===== src/rtl/error_capture_sequencer.sv =====
// rtl/error_capture_sequencer.sv - Captures one frame of per-BPM X/Y errors and paces them out to the converter
module error_capture_sequencer #(
  parameter int INDEX_WIDTH   = 9,
  parameter int MAX_COUNT     = 32,
  parameter int WRITE_SPACING = 4
) (
  input  logic                   clk,
  input  logic                   reset,
  input  logic                   configStrobe,
  input  logic                   controlStrobe,
  input  logic [31:0]            csrData,
  output logic [31:0]            status,
  input  logic                   frameStart,
  input  logic                   frameEnd,
  input  logic                   sampleValid,
  input  logic [INDEX_WIDTH-1:0] sampleIndex,
  input  logic [31:0]            sampleX,
  input  logic [31:0]            sampleY,
  output logic                   errorStrobe,
  output logic [31:0]            errorData
);

  localparam int CNT_W  = $clog2(MAX_COUNT + 1);
  localparam int SLOT_W = (MAX_COUNT > 1) ? $clog2(MAX_COUNT) : 1;
  localparam int PTR_W  = CNT_W + 1;
  localparam int OFS_W  = INDEX_WIDTH + 1;
  localparam int PACE_W = $clog2(WRITE_SPACING);
  localparam logic [31:0] MISSING_WORD = 32'h8000_0000;

  typedef enum logic [2:0] {
    S_IDLE,
    S_ARMED,
    S_CAPTURE,
    S_DRAIN,
    S_DONE
  } state_t;

  state_t                 state;
  state_t                 next_state;
  logic [INDEX_WIDTH-1:0] first_index;
  logic [CNT_W-1:0]       win_count;
  logic [MAX_COUNT-1:0]   slot_valid;
  logic [31:0]            x_buf [MAX_COUNT];
  logic [31:0]            y_buf [MAX_COUNT];
  logic [PTR_W-1:0]       rd_ptr;
  logic [PACE_W-1:0]      pace;
  logic [31:0]            rd_word;
  logic                   rd_present;
  logic [7:0]             words_emitted;
  logic [15:0]            frame_count;
  logic                   missing_flag;
  logic                   overrun_flag;
  logic                   do_read;
  logic                   do_strobe;

  logic ctrl_arm, ctrl_abort, ctrl_clear;
  assign ctrl_arm   = controlStrobe & csrData[0];
  assign ctrl_abort = controlStrobe & csrData[1];
  assign ctrl_clear = controlStrobe & csrData[2];

  // Bits of the CSR word that carry no meaning for this block
  logic unused_csr_bits;
  assign unused_csr_bits = ^{csrData[31:24], csrData[15:INDEX_WIDTH]};

  // Clamp the requested window length into 1..MAX_COUNT
  logic [7:0]       cfg_raw;
  logic [CNT_W-1:0] cfg_count;
  assign cfg_raw = csrData[23:16];
  always_comb begin
    cfg_count = CNT_W'(MAX_COUNT);
    if (cfg_raw == 8'd0) begin
      cfg_count = CNT_W'(1);
    end else if ({24'd0, cfg_raw} <= 32'(MAX_COUNT)) begin
      cfg_count = CNT_W'(cfg_raw);
    end
  end

  // Window test is done on the unwrapped difference so first+count never wraps the index space
  logic [OFS_W-1:0]  offset;
  logic              in_window;
  logic              capture_wr;
  logic [SLOT_W-1:0] slot_wr;
  assign offset     = {1'b0, sampleIndex} - {1'b0, first_index};
  assign in_window  = ~offset[OFS_W-1] && (offset < OFS_W'(win_count));
  assign capture_wr = (state == S_CAPTURE) && sampleValid && in_window;
  assign slot_wr    = offset[SLOT_W-1:0];

  logic [PTR_W-1:0]  last_ptr;
  logic [SLOT_W-1:0] rd_slot;
  assign last_ptr = {win_count, 1'b0} - PTR_W'(1);
  assign rd_slot  = rd_ptr[SLOT_W:1];

  // State register
  always_ff @(posedge clk or posedge reset) begin
    if (reset) begin
      state <= S_IDLE;
    end else begin
      state <= next_state;
    end
  end

  // Next-state and drain phase decode; abort overrides everything and kills any pending strobe
  always_comb begin
    next_state = state;
    do_read    = 1'b0;
    do_strobe  = 1'b0;
    case (state)
      S_IDLE:    if (ctrl_arm) next_state = S_ARMED;
      S_ARMED:   if (frameStart) next_state = S_CAPTURE;
      S_CAPTURE: if (frameEnd || frameStart) next_state = S_DRAIN;
      S_DRAIN: begin
        do_read   = (pace == '0);
        do_strobe = (pace == PACE_W'(1));
        if (do_strobe && (rd_ptr == last_ptr)) next_state = S_DONE;
      end
      S_DONE:    next_state = S_IDLE;
      default:   next_state = S_IDLE;
    endcase
    if (ctrl_abort) begin
      next_state = S_IDLE;
      do_read    = 1'b0;
      do_strobe  = 1'b0;
    end
  end

  // Sample storage; contents are only trusted where slot_valid is set
  always_ff @(posedge clk) begin
    if (capture_wr) begin
      x_buf[slot_wr] <= sampleX;
      y_buf[slot_wr] <= sampleY;
    end
  end

  // Config, flags, slot-valid tracking, drain pacing and output words
  always_ff @(posedge clk or posedge reset) begin
    if (reset) begin
      first_index   <= '0;
      win_count     <= '0;
      slot_valid    <= '0;
      rd_ptr        <= '0;
      pace          <= '0;
      rd_word       <= '0;
      rd_present    <= 1'b0;
      words_emitted <= '0;
      frame_count   <= '0;
      missing_flag  <= 1'b0;
      overrun_flag  <= 1'b0;
      errorStrobe   <= 1'b0;
      errorData     <= '0;
    end else begin
      errorStrobe <= 1'b0;

      if (configStrobe && (state == S_IDLE)) begin
        first_index <= csrData[INDEX_WIDTH-1:0];
        win_count   <= cfg_count;
      end

      if (ctrl_clear) begin
        missing_flag <= 1'b0;
        overrun_flag <= 1'b0;
      end
      if ((state == S_CAPTURE) && frameStart) overrun_flag <= 1'b1;

      if ((state == S_ARMED) && frameStart) begin
        slot_valid <= '0;
      end else if (capture_wr) begin
        slot_valid[slot_wr] <= 1'b1;
      end

      if (state != S_DRAIN) begin
        pace   <= '0;
        rd_ptr <= '0;
      end else if (pace == PACE_W'(WRITE_SPACING - 1)) begin
        pace <= '0;
      end else begin
        pace <= pace + PACE_W'(1);
      end

      if ((state == S_CAPTURE) && (next_state == S_DRAIN)) words_emitted <= '0;

      if (do_read) begin
        rd_word    <= rd_ptr[0] ? y_buf[rd_slot] : x_buf[rd_slot];
        rd_present <= slot_valid[rd_slot];
      end

      if (do_strobe) begin
        errorStrobe   <= 1'b1;
        errorData     <= rd_present ? rd_word : MISSING_WORD;
        rd_ptr        <= rd_ptr + PTR_W'(1);
        words_emitted <= words_emitted + 8'd1;
        if (!rd_present) missing_flag <= 1'b1;
      end

      if (state == S_DONE) frame_count <= frame_count + 16'd1;
    end
  end

  assign status = {frame_count, words_emitted, 4'b0000, overrun_flag, missing_flag,
                   (state == S_ARMED), ((state == S_CAPTURE) || (state == S_DRAIN))};

endmodule

===== config.mk =====
export PLATFORM = ihp-sg13g2
export DESIGN_NAME = error_capture_sequencer
export DESIGN_NICKNAME = d
export VERILOG_FILES = /design/src/rtl/error_capture_sequencer.sv
export SDC_FILE = /design/constraint.sdc
export NUM_CORES = 2
export LEC_CHECK = 0
export ABC_AREA = 0
export BUFFER_PORTS_ARGS = -buffer_cell sg13g2_buf_2
export CAP_MARGIN = 20
export CORE_UTILIZATION = 45
export CTS_CLUSTER_SIZE = 8
export DETAILED_ROUTE_END_ITERATION = 10
export PLACE_DENSITY_LB_ADDON = 0.1
export REMOVE_ABC_BUFFERS = 1
export SYNTH_ARGS = -nofsm -noshare
export SYNTH_HDL_FRONTEND = slang
export SYNTH_SLANG_ARGS = --single-unit
export TNS_END_PERCENT = 1

===== constraint.sdc =====
create_clock -name clk -period 9.1 [get_ports clk]
set_clock_uncertainty 0.2 [all_clocks]
set_input_delay 0.455 -clock clk [delete_from_list [all_inputs] [get_ports clk]]
set_output_delay 0.455 -clock clk [all_outputs]
set_load 0.005 [all_outputs]

* Word-level counts from Yosys, hierarchy flattened *
Memory sizes are Yosys's and may differ from the RTL's.
Index checks and enable logic that the tools add are counted.
W data, S select, Z words.

word-level totals
  register bits after elaboration = 151
  bits in writable memories = 2048
  output and inout bits = 65
  memories kept = 2

memories
  name   depth  width  read ports  clocked after memory_dff  write ports  RTL line  source
  x_buf  32     32     1           0                         1            43        logic [31:0] x_buf [MAX_COUNT];
  y_buf  32     32     1           0                         1            44        logic [31:0] y_buf [MAX_COUNT];

cells by class
  $add $sub $neg = 6
  $lt $le $gt $ge = 5
  eq/ne operators = 9
  multiplexer cells = 34
  bitwise operators = 5
  reductions and logical operators = 18

operators with widths
  cell                     number
  $mux W32                 4
  $or A32 B32 Y32          1
  $add A16 B1 Y16 const B  1
  $mux W8                  2
  $mux W3                  5
  $mux W1                  14
  $mux W7                  2
  $lt A5 B6 Y1 const B     2
  $mux W6                  2
  $pmux W3 S4              1
  $lt A10 B6 Y1            1
  $sub A9 B9 Y10           1
  $eq A3 B2 Y1 const B     3
  $logic_and A1 B1 Y1      9
  $add A8 B1 Y8 const B    1
  $le A8 B6 Y1 const B     1
  $logic_not A8 Y1         1
  $reduce_bool A2 Y1       4
  $add A7 B1 Y7 const B    1
  $eq A7 B7 Y1             1
  $sub A7 B1 Y7 const B    1
  $bmux W1 S5              1
  $demux W1 S5             1
  $ge A5 B1 Y1 const B     1
  other kinds (12)         16

* Logic depth before layout (Yosys ltp) *
  word-level depth = 10
  gate-level depth with buffers = 19
  mapped depth without buffers = 9

* Worst setup path after synthesis *
OpenSTA, ideal clock, no wires.

  path kind = input port to flip-flop
  start = input port sampleIndex[1]
  end = memory x_buf[0][14]
  data arrival time = 2.297 ns
  setup slack = 6.480 ns
  stages on the path = 17
  cells stage by stage = buf_2 > nand2b_1 > a221oi_1 > buf_8 > o21ai_1 > buf_4 > a21oi_1 > or3_1 > and4_1 > nand4_1 > buf_4 > buf_16 > buf_16 > nor3_2 > buf_8 > buf_16 > mux2_1

between the ends
  word-level cells in the longest chain between the ends = 6

RTL lines
  element                                      RTL line  source
  start, declared                              16        input logic [INDEX_WIDTH-1:0] sampleIndex,
  $sub A9 B9 Y10 *                             83        assign offset = {1'b0, sampleIndex} - {1'b0, first_index};
  $lt A10 B6 Y1 or $not A1 Y1 (tied branches)  84        assign in_window = ~offset[OFS_W-1] && (offset < OFS_W'(win_count));
  $logic_and A1 B1 Y1                          84
  $logic_and A1 B1 Y1                          85        assign capture_wr = (state == S_CAPTURE) && sampleValid && in_window;
  $mux W1                                      128       if (capture_wr) begin
  $mux W1 (not written as such)                129       x_buf[slot_wr] <= sampleX;
  end, declared                                43

Every way passes the cells marked *; elsewhere a longest branch is shown, timed or not.

* Worst setup path in the final report *
  start = register first_index[0]
  end = memory x_buf[11][2]

between the ends
  word-level cells in the longest chain between the ends = 6

RTL lines
  element                                      RTL line  source
  start, declared                              40        logic [INDEX_WIDTH-1:0] first_index;
  start signal, assigned                       154       first_index <= csrData[INDEX_WIDTH-1:0];
  $sub A9 B9 Y10 *                             83
  $lt A10 B6 Y1 or $not A1 Y1 (tied branches)  84
  $logic_and A1 B1 Y1                          84
  $logic_and A1 B1 Y1                          85
  $mux W1                                      128
  $mux W1 (not written as such)                129

Marked as above.

==> flow_metrics.env <==
export IMPL_chipHeight_um=682
export IMPL_fmax_mhz=193
export IMPL_htree_levels=6
export IMPL_grt_max_degree=17
export IMPL_power_frac_comb=0.051
export IMPL_crit_path_frequent_cell="buf_1"
export IMPL_syn_avg_cell_area_um2=29.6
export IMPL_gp_congestion=0.452
export IMPL_postRouteAntennaNets=0
export IMPL_tapCellCount=0
export IMPL_cts_made_buffers=356
export IMPL_synthMuxAreaShare=0.337
export IMPL_cts_root_buf="buf_16"
export IMPL_dr_pass1_iters=4
export IMPL_multi_input_area_um2=69000
export IMPL_vias=56600
export IMPL_fin_nets=9243
export IMPL_crit_arrival_ps=5310
export IMPL_dp_cells=8685
export IMPL_cp_cell_sequence="nor2b_2 > a221oi_1 > buf_1 > o21ai_1 > nand2_2 > a221oi_1 > and4_1 > nand4_1 > nor4_2 > buf_1 > buf_1 > buf_1 > buf_1 > mux2_1"
export IMPL_cts_sinks=2199
export IMPL_crit_family="simple AND/OR/NAND/NOR gates"
export IMPL_cts_resized=0
export IMPL_synth_warning_count=1
export IMPL_cts_tree="built"
export IMPL_internal_power_mw=20.8
export IMPL_period_share=0.569
export IMPL_slew_violations=0
export IMPL_hp_class="reg -> reg"
export IMPL_reg2reg_depth=14
export IMPL_hold_viol=0
export IMPL_switching_share=0.162
export IMPL_status="finished, violations left"
export IMPL_critPathKind="reg -> reg"
export IMPL_dpl_hpwl_um=272000
export IMPL_grt_pass1_vias=63000
export IMPL_start_kind="flip-flop"
export IMPL_fp_coreArea_um2=415000
export IMPL_grt_pass1_wl_um=540000
export IMPL_netlist_area_um2=188000
export IMPL_ys_seq_area_frac=0.572
export IMPL_fillCellCount=20800
export IMPL_drive_gt1_frac=0.0651
export IMPL_port_buffers=157
export IMPL_rr_startpoint="first_index[0]"
export IMPL_cp_startpoint="first_index[0]"
export IMPL_cts_setup_buffers=0
export IMPL_yosysMostFrequentCell="dfrbpq_1"
export IMPL_synth_cell_type_count=37
export IMPL_power_frac_seq=0.566
export IMPL_fp_row_count=170
export IMPL_first_iter_violations=2081
export IMPL_slew_limit_headroom=0.613
export IMPL_io_pins=177
export IMPL_instances_no_fill=9183
export IMPL_synth_ff_latch_count=2199
export IMPL_path_max_fanout=8
export IMPL_routedWlPerCell_um=41.0
export IMPL_synth_compound_area_share=0.00832
export IMPL_fin_hold_ws_ps=76.4
export IMPL_vias_per_cell=6.16
export IMPL_r2r_slack_ps=3920
export IMPL_post_route_drc_count=0
export IMPL_dieArea_um2=465000
export IMPL_power_leakage_nw=13700
export IMPL_crit_end="x_buf[11][2]"
export IMPL_clock_path_buffers=4
export IMPL_routed_wl_um=377000
export IMPL_cp_num_cells=14
export IMPL_synth_comb_area_leader="multiplexers"
export IMPL_slowest_delay_ps=790
export IMPL_synthSimpleGateAreaFrac=0.0179
export IMPL_antenna_found_initial=3
export IMPL_track_usage=0.102
export IMPL_maxCapViolCount=0
export IMPL_synthFlopType="dfrbpq_1"
export IMPL_synth_area_leaders="dfrbpq_1, mux2_1, mux4_1"
export IMPL_area_delta_synth_final_pct=16.6
export IMPL_synth_largest_area_cell="dfrbpq_1"
export IMPL_p_switching_mw=4.03
export IMPL_die_w_um=682
export IMPL_syn_inst=6360
export IMPL_synth_common_cells="dfrbpq_1, mux2_1, mux4_1"
export IMPL_synth_top_area_frac=0.572
export IMPL_start_util=0.453
export IMPL_drv_fanout=2
export IMPL_setup_violations_final=0
export IMPL_worst_path_max_delay_cell="nor4_2"
export IMPL_reg2reg_to="x_buf[11][2]"
export IMPL_power_density_nw_per_um2=113
export IMPL_synthXorXnorAreaFrac=0.00316
export IMPL_critPathCaptureType="flip-flop"
export IMPL_pwr_share_clk=0.384
export IMPL_clk_latency_ps=470
export IMPL_rsz0062_at_grt="no"
export IMPL_min_period_ps=5180
export IMPL_clk_pin_slew_ps=20
export IMPL_cp_required_ps=9240
export IMPL_regArea_um2=108000
export IMPL_grt_overflow=0
export IMPL_holdBufCountCts=88
export IMPL_violations="fanout limit"
export IMPL_ir_drop_mv=2.72
export IMPL_crit_buf_inv=5
export IMPL_tightest_slew_ps=969
==> layout make-up <==
cell class	instances	share of cell area
Sequential cell	2199	0.491
Multi-Input combinational cell	3306	0.314
Clock buffer	401	0.0828
Tie cell	2052	0.0678
Timing Repair Buffer	1131	0.0424
Inverter	85	0.00211
Antenna cell	8	0.000198
Clock inverter	1	0.0000248
==> per-layer routing <==
layer | routed length (um) | GRT usage
Metal2 | 193000 | 0.229
Metal3 | 182000 | 0.181
Metal4 | 1880 | 0.000105
Metal5 | 63 | 0
==> power by group through the flow <==
stage                     Clock [mW]  Combinational (mW)  Sequential [mW]
after floorplan                    0               0.790             14.1
after global placement             0                1.20             14.2
after detailed placement           0                1.21             14.2
after CTS                       9.58                1.25             14.1
after global routing            9.94                1.39             14.1
final                           9.54                1.26             14.1
==> how the worst min path moves through the flow <==
stage / start / end / slack [ps] / cells after the start
final: frame_count[15] / frame_count[15] / 80 / 1
after global routing: sampleX[4] / x_buf[29][4] / 20 / 3
after CTS: sampleIndex[0] / slot_valid[17] / 10 / 6
after detailed placement: frame_count[15] / frame_count[15] / 70 / 1
after global placement: frame_count[15] / frame_count[15] / 70 / 1
after floorplan: rd_word[17] / rd_word[17] / 60 / 2
==> worst register-to-register path, stage delays in order (launching register included) <==
cell      delay (ps)
dfrbpq_1         210
nor2b_2          200
a221oi_1         180
buf_1            150
o21ai_1          280
nand2_2          180
a221oi_1         180
and4_1           210
nand4_1          590
nor4_2           790
buf_1            450
buf_1            330
buf_1            440
buf_1            430
mux2_1           240
==> through the flow <==
step / power, mW / area, um^2 / util / setup slack [ps] / TNS [ps]
4_1_cts: 24.9 / 220000 / 0.528 / 3880 / 0
3_3_place_gp: 15.4 / 200000 / 0.481 / 3680 / 0
6_report: 24.9 / 220000 / 0.529 / 3920 / 0
2_1_floorplan: 14.9 / 192000 / - / -8100 / -314140
3_5_place_dp: 15.4 / 200000 / 0.481 / 3680 / 0
5_1_grt: 25.4 / 220000 / 0.528 / 3530 / 0
==> sequential cells by signal (all words and copies together) (netlist names), 8 cells and up <==
name           cells
x_buf           1024
y_buf           1024
errorData         32
slot_valid        32
rd_word           32
words_emitted      8
frame_count       16
first_index        9
==> kinds of logic (layout without fill, tap and decap cells) <==
| family | Yosys count | count (layout) |
|---|---|---|
| XOR/XNOR | 41 | 41 |
| multiplexers | 2761 | 2761 |
| AO/OA/AOI/OAI | 167 | 167 |
| buffers and inverters | 853 | 1618 |
| AND/OR/NAND/NOR | 337 | 337 |
| other | 2 | 2060 |
| flip-flops | 2199 | 2199 |
==> cells in the final DEF (no fill, tap or decap), types with 8 or more instances in the layout <==
cell type,netlist,final
a21oi_1,73,73
a22oi_1,12,12
and2_1,13,13
and4_1,9,9
antennanp,0,8
buf_1,502,880
buf_16,92,401
buf_2,19,163
dfrbpq_1,2199,2199
dlygate4sd3_1,0,88
inv_1,85,86
mux2_1,2092,2092
mux4_1,669,669
nand2_1,64,64
nand2b_1,23,23
nand3_1,66,66
nand4_1,11,11
nor2_1,44,44
nor2b_1,13,13
nor3_1,9,9
nor3_2,21,21
nor4_2,9,9
o21ai_1,75,75
or2_1,10,10
or3_1,22,22
or4_1,11,11
tiehi,1,2048
xnor2_1,27,27
xor2_1,14,14
Power figures use the tool's default switching activity.
